`config.mk`:
```
export PLATFORM = asap7
export DESIGN_NAME = if_stage
export DESIGN_NICKNAME = d
export VERILOG_FILES = /design/src/rtl/if_stage.sv
export SDC_FILE = /design/constraint.sdc
export NUM_CORES = 1
export LEC_CHECK = 0
export BUFFER_PORTS_ARGS = -buffer_cell BUFx2_ASAP7_75t_R
export CELL_PAD_IN_SITES_DETAIL_PLACEMENT = 2
export CELL_PAD_IN_SITES_GLOBAL_PLACEMENT = 2
export CORE_MARGIN = 1.5
export CORE_UTILIZATION = 27
export CORNER = BC
export CTS_BUF_LIST = BUFx4_ASAP7_75t_R BUFx8_ASAP7_75t_R BUFx16f_ASAP7_75t_R
export CTS_CLUSTER_DIAMETER = 15
export CTS_CLUSTER_SIZE = 30
export DETAILED_ROUTE_END_ITERATION = 8
export PLACE_DENSITY = 0.82
export SETUP_SLACK_MARGIN = 5.0
export SKIP_LAST_GASP = 1
export SYNTH_ARGS = -nofsm -noshare
export SYNTH_HDL_FRONTEND = slang
export SYNTH_SLANG_ARGS = --single-unit
```
`constraint.sdc`:
```
# times in ps, capacitances in fF
create_clock -name clk -period 200 [get_ports clk]
set_input_delay 30 -clock clk [delete_from_list [all_inputs] [get_ports clk]]
set_output_delay 30 -clock clk [all_outputs]
set_load 2 [all_outputs]
```
`src/rtl/if_stage.sv`:
```
// rtl/if_stage.sv - instruction fetch stage: PC register, ROM interface and IF/ID latch
module if_stage #(
    parameter logic [31:0] RESET_PC = 32'h0000_0000,
    parameter logic [31:0] PC_STEP  = 32'd4
) (
    input  logic        clk,
    input  logic        rst,
    input  logic        stall_i,
    input  logic        branch_i,
    input  logic [31:0] branch_target_i,
    input  logic        flush_i,
    input  logic [31:0] flush_pc_i,
    input  logic [31:0] inst_i,
    output logic [31:0] pc_o,
    output logic        ce_o,
    output logic [31:0] id_pc_o,
    output logic [31:0] id_inst_o,
    output logic        id_valid_o,
    output logic        misalign_o
);

    typedef enum logic [1:0] {
        S_IDLE  = 2'd0,
        S_RUN   = 2'd1,
        S_STALL = 2'd2
    } state_t;

    state_t state;

    always_ff @(posedge clk) begin
        if (!rst) begin
            state      <= S_IDLE;
            pc_o       <= RESET_PC;
            ce_o       <= 1'b0;
            id_pc_o    <= 32'd0;
            id_inst_o  <= 32'd0;
            id_valid_o <= 1'b0;
            misalign_o <= 1'b0;
        end else begin
            misalign_o <= 1'b0;
            case (state)
                S_IDLE: begin
                    // First live cycle only enables the ROM; the first fetch is RESET_PC.
                    state      <= S_RUN;
                    ce_o       <= 1'b1;
                    id_valid_o <= 1'b0;
                end
                S_RUN, S_STALL: begin
                    if (flush_i) begin
                        state      <= S_RUN;
                        pc_o       <= {flush_pc_i[31:2], 2'b00};
                        id_pc_o    <= 32'd0;
                        id_inst_o  <= 32'd0;
                        id_valid_o <= 1'b0;
                        misalign_o <= |flush_pc_i[1:0];
                    end else if (stall_i) begin
                        state <= S_STALL;
                    end else begin
                        // Branch or not, the instruction fetched now is latched (delay slot).
                        state      <= S_RUN;
                        id_pc_o    <= pc_o;
                        id_inst_o  <= inst_i;
                        id_valid_o <= 1'b1;
                        if (branch_i) begin
                            pc_o       <= {branch_target_i[31:2], 2'b00};
                            misalign_o <= |branch_target_i[1:0];
                        end else begin
                            pc_o <= pc_o + PC_STEP;
                        end
                    end
                end
                default: begin
                    state <= S_IDLE;
                    ce_o  <= 1'b0;
                end
            endcase
        end
    end

endmodule

```
==> impl_results.md, run 1 <==
* Status: finished with violations
* Violated checks: negative setup slack
* Initial core utilization at between 20 and 30%
* Final global-route overflow total at 0
* Crit-path cells: OR4x1 -> OR3x2 -> OR4x1 -> OA211x2 -> AO222x2
* Pre-Repair DR Iteration Count at 4
* Multi-input gate area at 30.66 um^2
* RSZ-0062 raised after global routing: yes
* Final wirelength at ~2400 um
* Slew HR at between 70% and 80%
* Critical Path RT at roughly 250 ps
* Num CTS Buffers at 9
* Core area at 241.8 um^2
* GPL Wtd Cong at 0.5411
* Primary FF master, synth: DFFHQNx1
* Via density at 7.023
* Worst Hold Depth at 4
* Final HPWL DP at 1793 um
* # IOs at 200
* Tot Pwr at 1.631 mW
* Vias in the first global route at 6203
* Die ar. at between 300 and 400 um^2
* Via count of the routed design at 6391
* Yosys Warn Count at 1
* Worst reg2reg startpoint: pc_o[5]$_SDFFE_PN0P_
* Worst Min Path Start: flush_pc_i[11]
* Reg area at roughly 29 um^2
* # DRC at 0
* P_int at 1.155 mW
* Synth Cell Area at between 60 and 70 um^2
* WL M2 at 938 um
* Max-cap violations at 0
* Final net count at about 890
* Leakage at 60.04 nW
* Die H at ~19 um
* Post-route ant nets at 0
* Tightest Pin Transition at around 75 ps
* Top cell family by delay on the critical path: simple AND/OR/NAND/NOR gates
* CTS Sinks at between 90 and 100
* Syn avg cell area at roughly 0.13 um^2
* M3 routed WL at 1083 um
* #FFs+latches synth at 98
* Port Buffers at 197
* Hold worst-path end: pc_o[11]$_SDFFE_PN0P_
* Setup crit end kind: flip-flop
* Die W at 18.73 um
* Fillers at 1493
* Total track usage at under 10%
* Worst hold path type: input pin to flip-flop
* Comb power frac at between 20% and 30%
* Final WS setup at -5.212 ps
* Clk buf depth at 2
* CP Depth at 5
* Number of library cell types mapped by synthesis at 34
* Skew final at slightly below 5 ps
* Reg clk slew, reported paths at 25 ps
* Clk pwr share at 28.9%
* CTS root buffer: BUFx4
* Largest incremental delay on the critical path at 44 ps
* Cells after Synth at 525
* Largest net degree at the start of global routing at 44
* TritonCTS clock tree: built
* Share of cells above drive strength 1 at 49.87%
* Switching Fraction at between 20% and 30%
* Worst-path fanout max at 8
* Cell repeated most along the worst path: OR4x1
* Row cnt at 57
* Final min period at 205.2 ps
* Final hold viol count at 0
* Fmax at 4.873 GHz
* CP max stage cell: DFFHQNx1
* DP Worst Slack at -7.671 ps
* Worst EP arrival at 254 ps
* H-Tree Depth at 3
* First-pass GRT wire length at 3479 um
* Register share of total power at 49.2%
* Power per cell area at 17670 nW/um^2
* WL/cell at 2.609 um
* Slew Viols, Final at 0
* RR Endpoint: pc_o[19]$_SDFFE_PN0P_
* # setup viols final at 8
* WS Path Type: flip-flop to flip-flop
* Insertion delay to the later sink of the worst-skew pair at 52 ps
* FFs w/ async S/R, synth at 0%
* Tcrit/Tclk final at 102.6%
* Worst reg2reg path depth at 5
* M4 wirelength from detailed routing at between 200 and 250 um
* WP buf/inv at 0
* 1st-iter DRT viols at around 190
* CP Launch Type: flip-flop
* Area Overhead vs Synth at 38.17%
* VDD IR max at about 4.3 mV
* R2R Setup Slk at -5 ps
* Diode count at 0
* Sequential area share after synthesis at 42.79%
* NetSw at between 0.4 and 0.5 mW
[worst reg2reg max path, stage delays in order (launching register included)]
cell and delay, ps:
DFFHQNx1 44, OR4x1 36, OR3x2 36, OR4x1 31, OA211x2 27, AO222x2 29
[layout make-up]
cell class              instances  area share [%]
clock buffers                  12           1.564
clock inverters                 4          0.6479
inverters                     100           4.741
multi-input cells             282           33.23
flip-flops and latches         98           31.01
well taps                     114           3.603
tie cells                       2         0.09482
repair buffers                298           25.11
[kinds of logic after synthesis]
group / count (synthesis) / share of synthesized area, %
compound gates: 175 / 29.87
xor+xnor: 8 / 1.943
fa+ha+maj: 2 / 0.3930
buf+inv: 144 / 11.42
flops: 98 / 42.79
other cells: 1 / 0.06550
simple gates: 97 / 13.52
[flip-flops by register name, summed over array words and instances (netlist names)]
signal and flops:
id_pc_o 31, ce_o 1, pc_o 30, id_inst_o 32, state 2, misalign_o 1
id_valid_o 1
[metrics by stage]
step                utilization [%]  std cells  setup TNS (ps)  hold slack [ps]  instance area (um^2)
floorplan                         -        526          -78.58            29.92                 67.00
finish                        38.15        910          -19.07            1.663                 92.26
global placement              35.73        844          -21.49            42.45                 86.40
detailed placement            35.73        844          -42.87            43.35                 86.40
CTS                           37.74        898          -10.25          0.04627                 91.27
global route                  38.15        910          -45.20          -0.1318                 92.26
[synthesized netlist by cell type, types with 2 or more instances]
cell,number,area [um^2]
AND2x2,16,1.400
AND3x1,8,0.6998
AO21x1,33,2.887
AO221x1,9,1.312
AO222x2,4,0.6998
AO32x1,79,9.215
AOI21x1,4,0.4666
BUFx2,41,2.989
BUFx3,3,0.2624
DFFHQNx1,98,28.58
INVx1,100,4.374
MAJx2,2,0.2624
NAND2x1,13,1.137
NOR2x1,4,0.3499
OA211x2,16,1.866
OA21x2,13,1.327
OA22x2,2,0.2916
OAI21x1,10,1.166
OR2x2,14,1.225
OR3x1,15,1.312
OR4x1,18,1.837
OR4x2,2,0.2333
OR5x1,5,0.5832
XNOR2x2,5,0.8019
XOR2x2,2,0.3208
[power by group through the flow]
stage                     Sequential [mW]  Clock [mW]  Combinational [mW]
after floorplan                     0.837           0               0.198
after global placement              0.832           0               0.334
after detailed placement            0.833           0               0.336
after CTS                           0.802       0.479               0.354
after global routing                0.805       0.499               0.374
final                               0.803       0.471               0.357
[cells in the final DEF, fill, tap and decap left out, drive strengths merged]
master | netlist | layout
AND2 | 16 | 16
AOI21 | 4 | 4
AOI211 | 1 | 1
AND3 | 8 | 8
OR4 | 20 | 20
OR2 | 15 | 15
OAI21 | 10 | 10
TIELO | 1 | 2
AO32 | 79 | 79
OA21 | 13 | 13
AO21 | 34 | 34
OR3 | 16 | 16
OAI22 | 1 | 1
MAJ | 2 | 2
OA211 | 16 | 16
INV | 100 | 103
NAND2 | 13 | 13
AO221 | 10 | 10
OA22 | 2 | 2
CKINVDC | 0 | 1
BUF | 44 | 310
NOR2 | 4 | 4
XOR2 | 2 | 2
AO22 | 1 | 1
XNOR2 | 6 | 6
AO222 | 4 | 4
DFFHQN | 98 | 98
OR5 | 5 | 5
[what timing repair did]
| item | in CTS | in global routing |
|---|---|---|
| setup buffers | 4 | 4 |
| pin swaps | 9 | 9 |
| gates resized for setup | 0 | 1 |
| hold endpoints to repair | 35 | 8 |
| hold buffers | 34 | 8 |
| endpoints found under the setup margin | 11 | 18 |
[how the worst max path moves through the flow]
stage	end	startpoint	slack, ps
after floorplan	pc_o[22]$_SDFFE_PN0P_	pc_o[2]$_SDFFE_PN0P_	-17
after global placement	pc_o[19]$_SDFFE_PN0P_	pc_o[2]$_SDFFE_PN0P_	-5
after detailed placement	pc_o[19]$_SDFFE_PN0P_	pc_o[2]$_SDFFE_PN0P_	-8
after CTS	pc_o[19]$_SDFFE_PN0P_	pc_o[7]$_SDFFE_PN0P_	-4
after global routing	pc_o[19]$_SDFFE_PN0P_	pc_o[8]$_SDFFE_PN0P_	-8
final	pc_o[19]$_SDFFE_PN0P_	pc_o[5]$_SDFFE_PN0P_	-5
[routing by layer]
layer  vias to the layer above  track usage (%)
M7                           -                0
M3                         369            15.68
M1                        2430                -
M5                           4            2.621
M6                           2                0
M4                         116            3.285
M2                        3470            17.19
Note: power is estimated with default switching activity, not from simulation.
==> run 2: changes to the inputs <==
--- a/config.mk
+++ b/config.mk
@@ -16,6 +16,7 @@
 export CTS_CLUSTER_SIZE = 30
 export DETAILED_ROUTE_END_ITERATION = 8
 export PLACE_DENSITY = 0.82
+export REMOVE_ABC_BUFFERS = 1
 export SETUP_SLACK_MARGIN = 5.0
 export SKIP_LAST_GASP = 1
 export SYNTH_ARGS = -nofsm -noshare
==> impl_results.md, run 2 (same netlist as run 1, synthesis figures left out) <==
* Status: finished with violations
* Violated checks: negative setup slack
* Reg clk slew, reported paths at 23 ps
* GPL Wtd Cong at 0.5436
* Tightest Pin Transition at 55.28 ps
* Die ar. at around 350 um^2
* Via density at 7.031
* WL/cell at 2.632 um
* Initial core utilization at between 20 and 30%
* Final HPWL DP at 1747 um
* Diode count at 0
* Area Overhead vs Synth at 38.06%
* Total track usage at under 10%
* CTS Sinks at approximately 100
* Insertion delay to the later sink of the worst-skew pair at 50 ps
* Largest Register: id_inst_o
* Share of cells above drive strength 1 at roughly half
* Final global-route overflow total at 0
* Worst reg2reg startpoint: pc_o[2]$_SDFFE_PN0P_
* Worst Min Path Start: inst_i[10]
* TritonCTS clock tree: built
* Register share of total power at 49.5%
* Clk pwr share at 28.4%
* 1st-iter DRT viols at ~150
* Final wirelength at 2398 um
* Critical Path RT at 249 ps
* Most common cell after layout, fill and taps aside: BUFx2
* CP Launch Type: flip-flop
* Final min period at between 200 and 250 ps
* Switching Fraction at 28.44%
* Largest incremental delay on the critical path at 46 ps
* Row cnt at 57
* Post-route ant nets at 0
* RR Endpoint: pc_o[29]$_SDFFE_PN0P_
* Skew final at ~3.2 ps
* Max-cap violations at 0
* NetSw at 0.4599 mW
* Worst hold path type: input pin to flip-flop
* Worst Hold Depth at 3
* R2R Setup Slk at -8 ps
* Fmax at around 4.8 GHz
* Worst EP arrival at 257 ps
* Die W at approximately 19 um
* Power per cell area at approximately 18000 nW/um^2
* Final WS setup at -7.851 ps
* Tot Pwr at 1.617 mW
* Cell repeated most along the worst path: OR3x1
* Commonest non-fill, non-tap cells in the layout: 233 x BUFx2, 100 x INVx1, 98 x DFFHQNx1
* Core area at between 200 and 250 um^2
* Vias in the first global route at 6262
* # IOs at 200
* # DRC at 0
* Setup crit end kind: flip-flop
* P_int at 1.157 mW
* Tcrit/Tclk final at 103.9%
* RSZ-0062 raised after global routing: yes
* Max FFs per register at 32
* H-Tree Depth at 3
* Port Buffers at 197
* CTS root buffer: BUFx4
* Crit-path cells: OR4x1 -> OR3x1 -> BUFx6f -> OR3x1 -> OA211x2 -> AO222x2
* Final net count at about 890
* Leakage at roughly 61 nW
* Final hold viol count at 0
* Biggest registers after layout: id_inst_o (32), id_pc_o (31), pc_o (30)
* Slew HR at about 83%
* Largest net degree at the start of global routing at 41
* Hold worst-path end: id_inst_o[10]$_SDFFE_PN0P_
* CP max stage cell: DFFHQNx1
* DP Worst Slack at -17.45 ps
* Slew Viols, Final at 0
* VDD IR max at 3.639 mV
* Die H at approximately 19 um
* Via count of the routed design at 6405
* # setup viols final at 8
* WS Path Type: flip-flop to flip-flop
* Comb power frac at 22.1%
* Worst-path fanout max at 5
* Num CTS Buffers at 9
* First-pass GRT wire length at between 3000 and 4000 um
* Pre-Repair DR Iteration Count at 4
* Clk buf depth at 2
* Worst reg2reg path depth at 6
run 2: cell types whose count changed in the layout (fill, tap and decap cells not counted), moves of 2 or more:
cell      previous run  this run
DFFHQNx2             2         0
DFFHQNx1            96        98
BUFx2              239       233
BUFx3               49        56
run 2: power by group through the flow:
stage	clock [mW]	combinational, mW	sequential [mW]
global placement	0	0.335	0.830
detailed placement	0	0.337	0.830
global route	0.487	0.375	0.801
floorplan	0	0.170	0.838
CTS	0.469	0.355	0.800
finish	0.459	0.358	0.800
run 2: layer usage:
| layer | share of wire, % | up-vias | global-route usage [%] | wire, um |
|---|---|---|---|---|
| M2 | 39 | 3495 | 16.98 | 945 |
| M1 | - | 2430 | - | - |
| M4 | 9.7 | 113 | 3.453 | 232 |
| M7 | 0 | - | 0 | 0 |
| M3 | 46 | 367 | 15.79 | 1093 |
| M6 | 0 | 0 | 0 | 0 |
| M5 | 5.3 | 0 | 2.875 | 126 |
run 2: worst max-delay path, delay by kind of cell (launching register included):
kind | cells | cell delay [ps]
AOI/OAI and AO/OA | 2 | 58
DFF | 1 | 46
buffers and inverters | 1 | 16
and+or+nand+nor | 3 | 85
run 2: area by class of cell:
class,count,area (um^2)
Tap cell,114,3.324
Timing Repair Buffer,299,23.34
Sequential cell,98,28.58
Clock inverter,4,0.2624
Clock buffer,12,1.516
Tie cell,2,0.08748
Inverter,100,4.374
Fill cell,1521,149.6
Multi-Input combinational cell,282,30.71
run 2: how the worst max path moves through the flow:
stage                               startpoint               endpoint  slack [ps]
after CTS                 pc_o[2]$_SDFFE_PN0P_  pc_o[27]$_SDFFE_PN0P_          -6
after global placement    pc_o[4]$_SDFFE_PN0P_  pc_o[19]$_SDFFE_PN0P_         -15
after global routing      pc_o[2]$_SDFFE_PN0P_  pc_o[27]$_SDFFE_PN0P_         -11
final                     pc_o[2]$_SDFFE_PN0P_  pc_o[29]$_SDFFE_PN0P_          -8
after detailed placement  pc_o[4]$_SDFFE_PN0P_  pc_o[19]$_SDFFE_PN0P_         -17
after floorplan                        flush_i  pc_o[26]$_SDFFE_PN0P_         -72
run 2: timing repair:
action | in CTS | in global routing
setup buffers | 5 | 6
resized for setup | 1 | 4
hold buffers | 34 | 1
endpoints found under the hold margin | 35 | 1
endpoints found under the setup margin | 18 | 20
pin swaps | 20 | 23
gates cloned | 1 | 0
run 2: metrics by stage:
stage                     std cells  setup TNS, ps  hold slack, ps  area [um^2]  utilization, %
final                           911         -36.08           4.422        92.19           38.12
after global routing            911         -83.98         0.09319        92.19           38.12
after CTS                       904         -28.38           1.289        91.42           37.80
after detailed placement        848         -103.4           41.50        86.59           35.81
after global placement          848         -83.59           40.72        86.59           35.81
after floorplan                 482          -5355           29.92        63.57               -
==> run 3: changes to the inputs <==
--- a/config.mk
+++ b/config.mk
@@ -9,13 +9,13 @@
 export CELL_PAD_IN_SITES_DETAIL_PLACEMENT = 2
 export CELL_PAD_IN_SITES_GLOBAL_PLACEMENT = 2
 export CORE_MARGIN = 1.5
-export CORE_UTILIZATION = 27
+export CORE_UTILIZATION = 33
 export CORNER = BC
 export CTS_BUF_LIST = BUFx4_ASAP7_75t_R BUFx8_ASAP7_75t_R BUFx16f_ASAP7_75t_R
 export CTS_CLUSTER_DIAMETER = 15
 export CTS_CLUSTER_SIZE = 30
 export DETAILED_ROUTE_END_ITERATION = 8
-export PLACE_DENSITY = 0.82
+export PLACE_DENSITY = 0.92
 export REMOVE_ABC_BUFFERS = 1
 export SETUP_SLACK_MARGIN = 5.0
 export SKIP_LAST_GASP = 1
==> constraint.sdc (replaced) <==
# times in ps, capacitances in fF
create_clock -name clk -period 263 [get_ports clk]
set_input_delay 39.45 -clock clk [delete_from_list [all_inputs] [get_ports clk]]
set_output_delay 39.45 -clock clk [all_outputs]
set_load 2 [all_outputs]
==> impl_results.md, run 3 (same netlist as run 1, synthesis figures left out) <==
* Tightest Pin Transition at between 80 and 90 ps
* Tot Pwr at 1.178 mW
* TritonCTS clock tree: built
* Final WS setup at approximately 30 ps
* Row cnt at 52
* Worst Min Path Start: inst_i[10]
* Leakage at 52.16 nW
* WL/cell at 2.794 um
* Max-cap violations at 0
* First-pass GRT wire length at between 3000 and 4000 um
* Reg clk slew, reported paths at between 20 and 25 ps
* Most common cell after layout, fill and taps aside: BUFx2
* # setup viols final at 0
* Slew HR at 73.22%
* Finished Core Util at 42.69%
* Commonest non-fill, non-tap cells in the layout: 212 x BUFx2, 100 x INVx1, 98 x DFFHQNx1
* Post-route ant nets at 0
* Clk buf depth at 2
* Port Buffers at 197
* Final net count at 819
* Via count of the routed design at 6068
* RSZ-0062 raised after global routing: no
* Setup crit end kind: flip-flop
* # DRC at 0
* Die H at 17.23 um
* Worst reg2reg startpoint: pc_o[2]$_SDFFE_PN0P_
* Final hold viol count at 0
* GPL Wtd Cong at 0.5678
* Total track usage at 8.950%
* Status: completed
* DP Worst Slack at between 20 and 30 ps
* Core area at between 150 and 200 um^2
* WL M2 at 883 um
* Worst Hold Depth at 2
* Max FFs per register at 32
* RR Endpoint: pc_o[19]$_SDFFE_PN0P_
* Worst reg2reg path depth at 5
* Post_cts resized at 0
* Skew final at between 3 and 4 ps
* Initial core utilization at between 30 and 40%
* Area Overhead vs Synth at 27.47%
* Die W at around 17 um
* Largest net degree at the start of global routing at between 40 and 50
* M3 routed WL at 1104 um
* 1st-iter DRT viols at 114
* Setup TNS at 0 ps
* # IOs at 200
* Insertion delay to the later sink of the worst-skew pair at between 40 and 50 ps
* Die ar. at slightly below 300 um^2
* Final min period at 232.9 ps
* CP Launch Type: flip-flop
* H-Tree Depth at 3
* Biggest registers after layout: id_inst_o (32), id_pc_o (31), pc_o (30)
* CTS root buffer: BUFx4
* Vias in the first global route at a little under 6000
* Worst-path fanout max at 10
* Tcrit/Tclk final at between 80% and 90%
* Final global-route overflow total at 0
* Pre-Repair DR Iteration Count at 4
* Final wirelength at roughly 2300 um
* Worst hold path type: input pin to flip-flop
* R2R Setup Slk at 30 ps
* CTS Sinks at 98
* Diode count at 0
* Largest Register: id_inst_o
* Slew Viols, Final at 0
* Num CTS Buffers at 9
* Fmax at 4.293 GHz
* Share of cells above drive strength 1 at 44.32%
* Hold worst-path end: id_inst_o[10]$_SDFFE_PN0P_
* Via density at 7.346
* M4 wirelength from detailed routing at 216 um
* Power per cell area at 13840 nW/um^2
* WS Path Type: flip-flop to flip-flop
* VDD IR max at 2.908 mV
* Final HPWL DP at roughly 1800 um
* Worst EP arrival at between 200 and 300 ps
* Critical Path RT at 312 ps
==> run 3: cell types whose count changed in the layout (fill, tap and decap cells not counted), sizes merged <==
cell,delta
BUF,-75
==> run 3: how the worst max path moves through the flow <==
stage / startpoint / to / slack [ps] / cells after the start
after global placement: pc_o[2]$_SDFFE_PN0P_ / pc_o[27]$_SDFFE_PN0P_ / 31 / 5
after global routing: pc_o[2]$_SDFFE_PN0P_ / pc_o[19]$_SDFFE_PN0P_ / 25 / 5
final: pc_o[2]$_SDFFE_PN0P_ / pc_o[19]$_SDFFE_PN0P_ / 30 / 5
after CTS: pc_o[2]$_SDFFE_PN0P_ / pc_o[19]$_SDFFE_PN0P_ / 31 / 5
after floorplan: flush_i / pc_o[26]$_SDFFE_PN0P_ / -18 / 5
after detailed placement: pc_o[2]$_SDFFE_PN0P_ / pc_o[27]$_SDFFE_PN0P_ / 27 / 5
==> run 3: layer usage <==
metal,track usage (%),vias to the layer above,part of all wire (%)
M1,-,2281,-
M2,18.72,3297,38
M3,18.12,385,48
M4,3.711,103,9.4
M5,3.023,2,4.5
M6,0,0,0
M7,0,-,0
==> run 3: through the flow <==
step,area [um^2],hold WS (ps),instances
4_1_cts,84.02,0.2509,811
2_1_floorplan,63.57,39.37,482
6_report,85.12,1.939,826
3_3_place_gp,82.39,42.42,796
5_1_grt,85.12,-0.2982,826
3_5_place_dp,82.39,42.95,796
==> run 3: report_power, final <==
group | total (mW) | switching [mW] | internal (mW) | leakage, nW
Sequential | 0.618 | 0.0247 | 0.593 | 16.1
Combinational | 0.233 | 0.118 | 0.114 | 34.8
Clock | 0.327 | 0.194 | 0.133 | 1.28
==> run 3: critical path: stages, from the launching register on <==
cell and delay [ps]:
DFFHQNx1 52, OR4x1 38, OR3x1 44, OR4x1 36
OA211x2 30, AO222x2 30
==> run 3: layout make-up <==
type / instances / area [um^2]
Tie cell: 2 / 0.08748
Timing Repair Buffer: 225 / 16.88
Tap cell: 104 / 3.033
Clock inverter: 4 / 0.2916
Multi-Input combinational cell: 282 / 30.53
Clock buffer: 11 / 1.341
Sequential cell: 98 / 28.58
Fill cell: 1295 / 114.3
Inverter: 100 / 4.374
==> run 3: what timing repair did <==
action / in CTS / in global routing
setup buffers: 0 / 0
hold buffers: 0 / 15
hold endpoints to repair: 0 / 15
endpoints found under the setup margin: 0 / 0
